File: src/rtl/uart_reg_pkg.sv
// uart_reg_pkg
//   Shared definitions for the UART-to-register bridge:
//   - state_t   : bridge FSM state encoding
//   - CMD_WR    : command byte that opens a write frame ('W')
//   - CMD_RD    : command byte that opens a read frame ('R')
//   - ACK_BYTE  : byte returned once a write has been issued ('K')
package uart_reg_pkg;

    typedef enum logic [3:0] {
        IDLE    = 4'd0,
        ADDR_HI = 4'd1,
        ADDR_LO = 4'd2,
        BE      = 4'd3,
        DATA    = 4'd4,
        WR_STB  = 4'd5,
        WR_ACK  = 4'd6,
        RD_STB  = 4'd7,
        RD_WAIT = 4'd8,
        RD_SEND = 4'd9
    } state_t;

    localparam logic [7:0] CMD_WR   = 8'h57;
    localparam logic [7:0] CMD_RD   = 8'h52;
    localparam logic [7:0] ACK_BYTE = 8'h4B;

endpackage

File: src/rtl/uart_reg_bridge.sv
// uart_reg_bridge
//   Turns a byte stream from a UART receiver into register-bus accesses
//   and returns responses through a UART transmitter.
//     write frame: 57 addr_hi addr_lo be d3 d2 d1 d0  -> wr_en pulse, reply 4B
//     read frame : 52 addr_hi addr_lo                 -> rd_en pulse, reply 4 bytes MSB first
//
// Ports
//   clk       in   system clock, rising edge
//   rstb      in   asynchronous active-low reset
//   rx_data   in   [7:0] received byte, qualified by rx_valid
//   rx_valid  in   one-cycle strobe per received byte (no backpressure)
//   tx_data   out  [7:0] response byte
//   tx_valid  out  response byte valid
//   tx_ready  in   transmitter accepts tx_data
//   wr_en     out  register write strobe
//   rd_en     out  register read strobe
//   addr      out  [15:0] register address
//   be        out  [3:0] byte enables
//   wr_data   out  [31:0] write data
//   rd_rdy    in   qualifies rd_data
//   rd_data   in   [31:0] register read data
//   busy      out  FSM is not IDLE
//   frame_err out  one-cycle pulse on a dropped byte or a frame timeout
module uart_reg_bridge
    import uart_reg_pkg::*;
#(
    parameter int TIMEOUT_CYC = 100000
) (
    input  logic        clk,
    input  logic        rstb,
    input  logic [7:0]  rx_data,
    input  logic        rx_valid,
    output logic [7:0]  tx_data,
    output logic        tx_valid,
    input  logic        tx_ready,
    output logic        wr_en,
    output logic        rd_en,
    output logic [15:0] addr,
    output logic [3:0]  be,
    output logic [31:0] wr_data,
    input  logic        rd_rdy,
    input  logic [31:0] rd_data,
    output logic        busy,
    output logic        frame_err
);

    localparam int            TW      = $clog2(TIMEOUT_CYC + 1);
    localparam logic [TW-1:0] TO_LAST = TW'(TIMEOUT_CYC - 1);

    state_t        r_state;
    logic          r_mode_wr;
    logic [15:0]   r_addr;
    logic [3:0]    r_be;
    logic [31:0]   r_wr_data;
    logic [31:0]   r_shift;
    logic [1:0]    r_cnt;
    logic [TW-1:0] r_timer;
    logic          r_frame_err;

    state_t        w_next;
    logic          w_err;
    logic          w_timed;
    logic          w_timeout;
    logic          w_wr_en;
    logic          w_rd_en;
    logic          w_tx_valid;
    logic [7:0]    w_tx_data;

    // States in which the bridge is waiting on an outside party and the
    // inter-byte / read-response timer is allowed to run.
    assign w_timed = (r_state == ADDR_HI) || (r_state == ADDR_LO) ||
                     (r_state == BE)      || (r_state == DATA)    ||
                     (r_state == RD_WAIT);

    // An arriving byte always beats an expiring timer.
    assign w_timeout = w_timed && !rx_valid && (r_timer == TO_LAST);

    always_ff @(posedge clk or negedge rstb) begin
        if (!rstb) begin
            r_state <= IDLE;
        end else begin
            r_state <= w_next;
        end
    end

    always_comb begin
        w_next     = r_state;
        w_err      = 1'b0;
        w_wr_en    = 1'b0;
        w_rd_en    = 1'b0;
        w_tx_valid = 1'b0;
        w_tx_data  = 8'h00;
        case (r_state)
            IDLE: begin
                if (rx_valid) begin
                    if ((rx_data == CMD_WR) || (rx_data == CMD_RD)) begin
                        w_next = ADDR_HI;
                    end else begin
                        w_err = 1'b1;
                    end
                end
            end
            ADDR_HI: begin
                if (rx_valid) begin
                    w_next = ADDR_LO;
                end else if (w_timeout) begin
                    w_next = IDLE;
                    w_err  = 1'b1;
                end
            end
            ADDR_LO: begin
                if (rx_valid) begin
                    w_next = r_mode_wr ? BE : RD_STB;
                end else if (w_timeout) begin
                    w_next = IDLE;
                    w_err  = 1'b1;
                end
            end
            BE: begin
                if (rx_valid) begin
                    w_next = DATA;
                end else if (w_timeout) begin
                    w_next = IDLE;
                    w_err  = 1'b1;
                end
            end
            DATA: begin
                if (rx_valid) begin
                    if (r_cnt == 2'd3) begin
                        w_next = WR_STB;
                    end
                end else if (w_timeout) begin
                    w_next = IDLE;
                    w_err  = 1'b1;
                end
            end
            WR_STB: begin
                w_wr_en = 1'b1;
                w_err   = rx_valid;
                w_next  = WR_ACK;
            end
            WR_ACK: begin
                w_tx_valid = 1'b1;
                w_tx_data  = ACK_BYTE;
                w_err      = rx_valid;
                if (tx_ready) begin
                    w_next = IDLE;
                end
            end
            RD_STB: begin
                w_rd_en = 1'b1;
                w_err   = rx_valid;
                w_next  = RD_WAIT;
            end
            RD_WAIT: begin
                w_err = rx_valid;
                if (rd_rdy) begin
                    w_next = RD_SEND;
                end else if (w_timeout) begin
                    w_next = IDLE;
                    w_err  = 1'b1;
                end
            end
            RD_SEND: begin
                w_tx_valid = 1'b1;
                w_tx_data  = r_shift[31:24];
                w_err      = rx_valid;
                if (tx_ready && (r_cnt == 2'd3)) begin
                    w_next = IDLE;
                end
            end
            default: begin
                w_next = IDLE;
            end
        endcase
    end

    always_ff @(posedge clk or negedge rstb) begin
        if (!rstb) begin
            r_mode_wr   <= 1'b0;
            r_addr      <= 16'h0000;
            r_be        <= 4'h0;
            r_wr_data   <= 32'h0000_0000;
            r_shift     <= 32'h0000_0000;
            r_cnt       <= 2'd0;
            r_timer     <= '0;
            r_frame_err <= 1'b0;
        end else begin
            r_frame_err <= w_err;

            // Timer restarts on every byte and every state change; it only
            // counts while a frame or read response is outstanding.
            if (rx_valid || (w_next != r_state) || !w_timed) begin
                r_timer <= '0;
            end else begin
                r_timer <= r_timer + TW'(1);
            end

            case (r_state)
                IDLE: begin
                    if (rx_valid && ((rx_data == CMD_WR) || (rx_data == CMD_RD))) begin
                        r_mode_wr <= (rx_data == CMD_WR);
                    end
                end
                ADDR_HI: begin
                    if (rx_valid) begin
                        r_addr[15:8] <= rx_data;
                    end
                end
                ADDR_LO: begin
                    if (rx_valid) begin
                        r_addr[7:0] <= rx_data;
                    end
                end
                BE: begin
                    if (rx_valid) begin
                        r_be  <= rx_data[3:0];
                        r_cnt <= 2'd0;
                    end
                end
                DATA: begin
                    if (rx_valid) begin
                        r_wr_data <= {r_wr_data[23:0], rx_data};
                        r_cnt     <= r_cnt + 2'd1;
                    end
                end
                RD_WAIT: begin
                    if (rd_rdy) begin
                        r_shift <= rd_data;
                        r_cnt   <= 2'd0;
                    end
                end
                RD_SEND: begin
                    // Shift only on a handshake so tx_data holds during stalls.
                    if (tx_ready) begin
                        r_shift <= {r_shift[23:0], 8'h00};
                        r_cnt   <= r_cnt + 2'd1;
                    end
                end
                default: begin
                end
            endcase
        end
    end

    assign wr_en     = w_wr_en;
    assign rd_en     = w_rd_en;
    assign tx_valid  = w_tx_valid;
    assign tx_data   = w_tx_data;
    assign addr      = r_addr;
    assign be        = r_be;
    assign wr_data   = r_wr_data;
    assign busy      = (r_state != IDLE);
    assign frame_err = r_frame_err;

endmodule

File: config.mk
export PLATFORM = ihp-sg13g2
export DESIGN_NAME = uart_reg_bridge
export DESIGN_NICKNAME = d
export VERILOG_FILES = /design/src/rtl/uart_reg_pkg.sv /design/src/rtl/uart_reg_bridge.sv
export SDC_FILE = /design/constraint.sdc
export NUM_CORES = 1
export LEC_CHECK = 0
export BUFFER_PORTS_ARGS = -buffer_cell sg13g2_buf_2
export CAP_MARGIN = 15
export CORE_AREA = 18 18 156 193
export DETAILED_ROUTE_END_ITERATION = 12
export DIE_AREA = 0 0 174 211
export HOLD_SLACK_MARGIN = 0.08
export PLACE_DENSITY = 0.66
export SETUP_SLACK_MARGIN = 0.4
export SKIP_LAST_GASP = 1
export SYNTH_ARGS = -nofsm -noshare
export SYNTH_HDL_FRONTEND = slang
export SYNTH_SLANG_ARGS = --single-unit
File: constraint.sdc
create_clock -name clk -period 1.6 [get_ports clk]
set_input_delay 0.24 -clock clk [delete_from_list [all_inputs] [get_ports clk]]
set_output_delay 0.24 -clock clk [all_outputs]
set_load 0.02 [all_outputs]
==> summary.log, run 1 <==
qor: run_status.run_status finished, violations left
qor: run_status.violated_checks max-fanout violations
qor: clock_tree.cts_hold_buffers 0
qor: worst_setup_path.worst-r2r-setup-slack 0.22 ns
qor: routing.detail_route.wl_per_cell 29.5 um
qor: flow_run.max-cap-violations 0
qor: logic_synthesis.synthesis.yosys.warnings 1
qor: routing.post-route-drc-count 0
qor: worst_setup_path.worst_setup_path_startpoint r_state[1]
qor: logic_synthesis.postSynthCellCount 434
qor: clock_tree.ctsLongestPathBuffers 2
qor: logic_synthesis.synth_ff_type dfrbpq_1
qor: logic_synthesis.synth.yosys.seq_area_share 57.4%
qor: layout.area.growth.synth_to_final 37.3%
qor: clock_tree.clk-insertion-delay-late 0.30 ns
qor: worst_setup_path.crit_required 1.36 ns
qor: clock_tree.clkSinkCount 109
qor: worst_setup_path.timing.rr.start r_state[3]
qor: layout.fill_cells 1269
qor: floorplan.effective_utilization_at_floorplan 38.9%
qor: grt.grt_max_degree 17
qor: floorplan.die_width 174 um
qor: floorplan.fp.dieH 211 um
qor: routing.dr.pass1.iters 4
qor: timing.pins_over_their_fanout_limit 1
qor: logic_synthesis.netlist_area_before_placement 9310 um^2
qor: worst_setup_path.worstSetupEndpointType output port
qor: worst_setup_path.worstSetupPathType reg -> out
qor: clock_tree.clkSlewWorstSetupHoldPaths 0.03 ns
qor: floorplan.design.die.area 36700 um^2
qor: timing.max_slew.worst_pin.slew 0.264 ns
qor: logic_synthesis.yosys.cell_types.count 32
qor: timing.finalClockSkew 0.0107 ns
qor: min_path.worstHoldPathCells 3
qor: min_path.timing.hold.worst.class in -> reg
qor: routing.detailedRoute.firstIterationViolations 252
qor: floorplan.std_cell_rows 46
qor: timing.hold_viol 0
qor: timing.fin_worst_hold_slack 0.139 ns
qor: routing.routed_via_density 6.16
qor: timing.max_freq 719 MHz
qor: clock_tree.cts.htree.levels 4
qor: clock_tree.ctsRootBufferMaster buf_8
qor: worst_setup_path.end_of_the_worst_register_to_register_path r_timer[16]
qor: layout.antenna_cells_inserted 0
qor: grt.remaining_overflow_grt 0
qor: timing.totalNegativeSetupSlack 0 ns
qor: worst_setup_path.worst-path-max-fanout 6
qor: timing.timing.final.setup_violations 0
qor: grt.gr-usage-all-layers 6.88%
qor: layout.layout_commonest_cell buf_2
qor: power_and_ir_drop.post-layout-total-power 10.5 mW
qor: timing.slew_violations 0
qor: placement.hpwl 13900 um
qor: routing.vias 4076
qor: timing.maxSlewHeadroom 89.5%
qor: routing.wirelength 19500 um
qor: layout.layout.nets 696
qor: worst_setup_path.arrival_time_worst_endpoint 1.15 ns
qor: grt.grt_antenna_before_repair 0
qor: power_and_ir_drop.p_leak 814 nW
qor: placement.port_buffers 109
qor: power_and_ir_drop.largest_voltage_drop_on_the_vdd_net 9.59 mV
qor: floorplan.fp.coreArea 24000 um^2
qor: grt.grt_pass1_wl 28600 um
qor: timing.fin_crit 1.39 ns
qor: layout.fraction_of_layout_cells_with_a_size_suffix_above_1 35.0%
qor: floorplan.tapcell.inserted 0
qor: logic_synthesis.postSynthRegisterBits 109
qor: placement.gpl_wtd_cong 0.530
qor: logic_synthesis.average_cell_area_after_synthesis 21.4 um^2
qor: worst_setup_path.startpoint_type flip-flop
qor: logic_synthesis.syn-num-nets 479
qor: timing.final_min_period_over_clock_period 87.0%
qor: clock_tree.numCtsBuffers 17
qor: worst_setup_path.timing.reg2reg.worst_path_depth 9
qor: clock_tree.cts_tree done
qor: worst_setup_path.critical_path.endpoint tx_data[0]
qor: grt.grt_pass1_vias 4112
qor: power_and_ir_drop.power_per_cell_area 819 nW/um^2
qor: layout.final_cell_mix buf_2, dfrbpq_1, mux2_1, buf_1, buf_8
qor: timing.rsz_0062_raised_after_global_routing true
qor: routing.ant_nets 0
qor: floorplan.pin_count 110
==> sequential cells by signal, indices dropped and copies added (netlist names) <==
| register | flops |
|---|---|
| addr | 16 |
| r_shift | 32 |
| be | 4 |
| frame_err | 1 |
| wr_data | 32 |
| r_timer | 17 |
| r_cnt | 2 |
| r_mode_wr | 1 |
| r_state | 4 |
==> report_power, final <==
part           switching, mW  internal, mW
logic                   1.22          1.46
registers              0.405          5.03
clock network          0.773          1.57
total                   2.40          8.07
==> metal layers <==
layer   up-vias  part of all wire [%]  wire, um  GRT usage (%)
Metal3      134                    39      7630           9.61
Metal4        0                   4.3       832          0.246
Metal1     2046                     -         -              -
Metal2     1896                    57     11100           18.8
Metal5        -                     0         0              0
==> worst max-delay path, stage by stage (launching register included) <==
cell and delay [ns]:
dfrbpq_2 0.20, nor2_2 0.11, and3_2 0.23, buf_8 0.11
a21o_1 0.12, buf_8 0.08
==> layout make-up <==
type / instances / area [um^2] / share of cell area, %
repair buffers: 224 / 2710 / 21.2
multi-input cells: 284 / 3790 / 29.6
inverters: 15 / 90.7 / 0.710
flip-flops and latches: 109 / 5350 / 41.9
clock buffers: 27 / 822 / 6.43
clock inverters: 3 / 16.3 / 0.128
==> repair_timing <==
item / in CTS / in global routing
gates cloned: 0 / 0
resized for setup: 62 / 70
setup buffers: 38 / 25
setup endpoints to repair: 106 / 119
pin swaps: 24 / 33
==> worst min-delay path by stage <==
| stage | end | start |
|---|---|---|
| 6_report | r_shift[7] | rd_data[7] |
| 5_1_grt | addr[14] | rx_data[6] |
| 4_1_cts | r_shift[7] | rd_data[7] |
| 3_5_place_dp | r_timer[0] | r_timer[0] |
| 3_3_place_gp | r_timer[0] | r_timer[0] |
| 2_1_floorplan | r_timer[0] | r_timer[0] |
==> kinds of logic after synthesis <==
family	share of synthesized area [%]
and+or+nand+nor	11.7
DFF	57.4
muxes	19.5
AOI/OAI and AO/OA	5.18
buffers and inverters	3.14
xor gates and xnor gates	3.12
==> metrics by stage <==
step / std cells / cell area, um^2 / setup slack, ns / util, %
global placement: 569 / 10600 / 0.181 / 44.1
finish: 662 / 12800 / 0.208 / 53.3
CTS: 637 / 12100 / 0.221 / 50.5
floorplan: 434 / 9360 / 0.345 / -
global route: 662 / 12800 / 0.106 / 53.3
detailed placement: 569 / 10600 / 0.134 / 44.1
==> cells in the mapped netlist (all sizes together), types with 11 or more instances <==
| cell | instances | area (um^2) |
|---|---|---|
| a22oi | 12 | 130 |
| and2 | 15 | 136 |
| buf | 26 | 210 |
| dfrbpq | 109 | 5340 |
| inv | 15 | 81.6 |
| mux2 | 100 | 1810 |
| nand2 | 20 | 145 |
| nand2b | 14 | 127 |
| nor2 | 21 | 160 |
| nor2b | 11 | 99.8 |
| o21ai | 17 | 154 |
| xnor2 | 11 | 160 |
No activity file was read; power rests on OpenSTA's default activity.
==> run 2, diff against run 1 <==
Settings changed: PLACE_DENSITY 0.66 to 0.69, SETUP_SLACK_MARGIN 0.4 to not set.
Clock period 1.6 ns to 1.13 ns, I/O delays scaled along.
==> run 2 against run 1 <==
Against the previous run:
- the flow finishes with violations (max-fanout violations, negative setup slack)
- cell count up 10%
- final area up 4.5%
- routed wire length up 3.7%
- first-iteration DRC count down 6.3%
- clock power up 44%
- sequential share of layout area down 1.8 points
- non-clock buffer count up 65
- utilization up 2.4 points
- worst hold slack better by 0.0018 ns
- power up 44%
- combinational power up 48%
- register-to-register slack worse by 0.44 ns
- critical path type unchanged
==> summary.log, run 2 (synthesis results as in run 1) <==
qor: run_status.run_status finished, violations left [unchanged]
qor: run_status.violated_checks max-fanout violations, negative setup slack [was max-fanout violations]
qor: clock_tree.clkSinkCount 109 [unchanged]
qor: worst_setup_path.worstSetupEndpointType output port [unchanged]
qor: worst_setup_path.timing.reg2reg.worst_path_depth 11 [was 9]
qor: power_and_ir_drop.p_leak 787 nW [was 814 nW]
qor: timing.timing.final.setup_violations 97 [was 0]
qor: layout.layout.nets 761 [was 696]
qor: worst_setup_path.worst-path-max-fanout 8 [was 6]
qor: routing.metal2Wirelength 11400 um [was 11100 um]
qor: placement.placed_cells 652 [was 569]
qor: power_and_ir_drop.power_per_cell_area 1130 nW/um^2 [was 819 nW/um^2]
qor: grt.grt_max_degree 17 [unchanged]
qor: power_and_ir_drop.largest_voltage_drop_on_the_vdd_net 18.2 mV [was 9.59 mV]
qor: timing.fin_crit 1.36 ns
qor: grt.grt_pass1_wl 30100 um [was 28600 um]
qor: routing.wirelength 20300 um [was 19500 um]
qor: worst_setup_path.startpoint_type flip-flop [unchanged]
qor: layout.final_cell_mix buf_1, buf_2, dfrbpq_1, mux2_1, buf_8 [was buf_2, dfrbpq_1, mux2_1, buf_1, buf_8]
qor: routing.metal3_routed_wl 7720 um [was 7630 um]
qor: routing.ant_nets 0 [unchanged]
qor: layout.fraction_of_layout_cells_with_a_size_suffix_above_1 31.6% [was 35.0%]
qor: floorplan.die_width 174 um [unchanged]
qor: power_and_ir_drop.p_clk_share 22.5% [was 22.4%]
qor: power_and_ir_drop.switching_power 3.48 mW [was 2.40 mW]
qor: grt.remaining_overflow_grt 0 [unchanged]
qor: power_and_ir_drop.comb_power_share 26.4% [was 25.6%]
qor: floorplan.fp.coreArea 24000 um^2 [unchanged]
qor: routing.detailedRoute.firstIterationViolations 236 [was 252]
qor: grt.gr-usage-all-layers 7.13% [was 6.88%]
qor: worst_setup_path.worstSetupPathType reg -> out [unchanged]
qor: clock_tree.cts.htree.levels 4 [unchanged]
qor: timing.slew_violations 0 [unchanged]
qor: timing.final_min_period_over_clock_period 121%
qor: floorplan.fp.dieH 211 um [unchanged]
qor: routing.post-route-drc-count 0 [unchanged]
qor: power_and_ir_drop.sequentialPowerShare 51.1% [was 52.0%]
qor: timing.min_setup_slack_post_route -0.232 ns [was 0.208 ns]
qor: layout.antenna_cells_inserted 0 [unchanged]
qor: floorplan.std_cell_rows 46 [unchanged]
qor: timing.rsz_0062_raised_after_global_routing true [unchanged]
qor: routing.routed_via_density 5.79 [was 6.16]
qor: layout.fill_cells 1217 [was 1269]
qor: timing.max_freq 734 MHz
qor: grt.grt_antenna_before_repair 0 [unchanged]
qor: floorplan.effective_utilization_at_floorplan 38.9% [unchanged]
qor: floorplan.pin_count 110 [unchanged]
qor: power_and_ir_drop.internal_power 11.6 mW [was 8.07 mW]
qor: clock_tree.clk-insertion-delay-late 0.30 ns [about the same]
qor: routing.dr.pass1.iters 5 [was 4]
qor: layout.layout_commonest_cell buf_1 [was buf_2]
qor: timing.hold_viol 0 [unchanged]
qor: layout.final_core_util 55.7% [was 53.3%]
qor: power_and_ir_drop.netSwitchingFraction 23.1% [was 22.9%]
qor: timing.max_slew.worst_pin.slew 0.279 ns [was 0.264 ns]
qor: placement.placed_cell_area 11400 um^2 [was 10600 um^2]
qor: clock_tree.cts_tree done [unchanged]
qor: worst_setup_path.crit_required 0.96 ns [was 1.36 ns]
qor: clock_tree.numCtsBuffers 17 [unchanged]
qor: timing.maxSlewHeadroom 88.9% [was 89.5%]
qor: clock_tree.ctsRootBufferMaster buf_8 [unchanged]
qor: layout.postLayoutCellArea 13400 um^2 [was 12800 um^2]
qor: routing.vias 4221 [was 4076]
qor: routing.total_length_of_routed_metal4_wires 1130 um [was 832 um]
qor: flow_run.max-cap-violations 0 [unchanged]
qor: clock_tree.clkSlewWorstSetupHoldPaths 0.03 ns [about the same]
qor: grt.grt_pass1_vias 4367 [was 4112]
qor: timing.pins_over_their_fanout_limit 1 [unchanged]
qor: clock_tree.ctsLongestPathBuffers 2 [unchanged]
qor: layout.finish.cell_count_without_fillers 729 [was 662]
qor: placement.hpwl 15100 um [was 13900 um]
qor: layout.area.growth.synth_to_final 43.5% [was 37.3%]
qor: min_path.timing.hold.worst.class in -> async [was in -> reg]
qor: floorplan.tapcell.inserted 0 [unchanged]
qor: placement.port_buffers 109 [unchanged]
qor: placement.gpl_wtd_cong 0.552 [was 0.530]
qor: worst_setup_path.arrival_time_worst_endpoint 1.19 ns [was 1.15 ns]
qor: timing.finalClockSkew 0.00345 ns [was 0.0107 ns]
qor: timing.fin_worst_hold_slack 0.141 ns [was 0.139 ns]
qor: routing.detail_route.wl_per_cell 27.8 um [was 29.5 um]
qor: floorplan.design.die.area 36700 um^2 [unchanged]
-- run 2: worst paths after layout --
| path | from | endpoint | slack, ns |
|---|---|---|---|
| worst max-delay path | r_state[1] | tx_data[1] | -0.23 |
| worst min-delay path | rstb | wr_data[25] | 0.14 |
| worst max register to register | r_state[1] | r_state[0] | -0.22 |
| worst min register to register | r_shift[2] | r_shift[2] | 0.30 |
| max in group asynchronous | rstb | frame_err | 0.59 |
| min in group clk | rx_data[6] | wr_data[6] | 0.16 |
-- run 2: what timing repair did --
item | 4_1_cts | 5_1_grt
pin swaps | 20 | 27
setup endpoints to repair | 110 | 121
gates resized for setup | 53 | 42
endpoints found under the hold margin | 8 | 0
hold buffers | 8 | 0
setup buffers | 18 | 22
-- run 2: cell type report --
cell class | instances | area (um^2) | area share [%]
Sequential cell | 109 | 5350 | 40.1
Multi-Input combinational cell | 284 | 3790 | 28.4
Timing Repair Buffer | 289 | 3270 | 24.5
Clock buffer | 29 | 836 | 6.26
Inverter | 15 | 85.3 | 0.639
Clock inverter | 3 | 16.3 | 0.122
-- run 2: metal layers --
metal	vias up	GRT usage, %	share of wire, %
Metal2	1912	19.3	56
Metal5	-	0	0
Metal3	124	10.1	38
Metal4	0	0.332	5.6
Metal1	2185	-	-
-- run 2: power by group through the flow --
stage / sequential [mW] / clock (mW) / combinational [mW]
2_1_floorplan: 7.96 / 0 / 1.51
3_3_place_gp: 7.69 / 0 / 3.15
3_5_place_dp: 7.75 / 0 / 3.21
4_1_cts: 7.69 / 3.44 / 3.59
5_1_grt: 7.80 / 3.58 / 4.24
6_report: 7.68 / 3.38 / 3.97
-- run 2: critical path, cell delays in order (launching register included) --
cell and delay (ns):
dfrbpq_2 0.19, nor2_2 0.09, buf_2 0.10, and3_1 0.13, buf_8 0.09, buf_16 0.07
a21o_1 0.13, buf_8 0.09
-- run 2: metrics by stage --
stage	setup WS, ns	TNS (ns)	power [mW]
2_1_floorplan	-0.122	-0.789	9.47
3_3_place_gp	-0.115	-5.48	10.8
3_5_place_dp	-0.155	-6.23	11.0
4_1_cts	-0.206	-7.41	14.7
5_1_grt	-0.323	-15.90	15.6
6_report	-0.232	-9.65	15.0
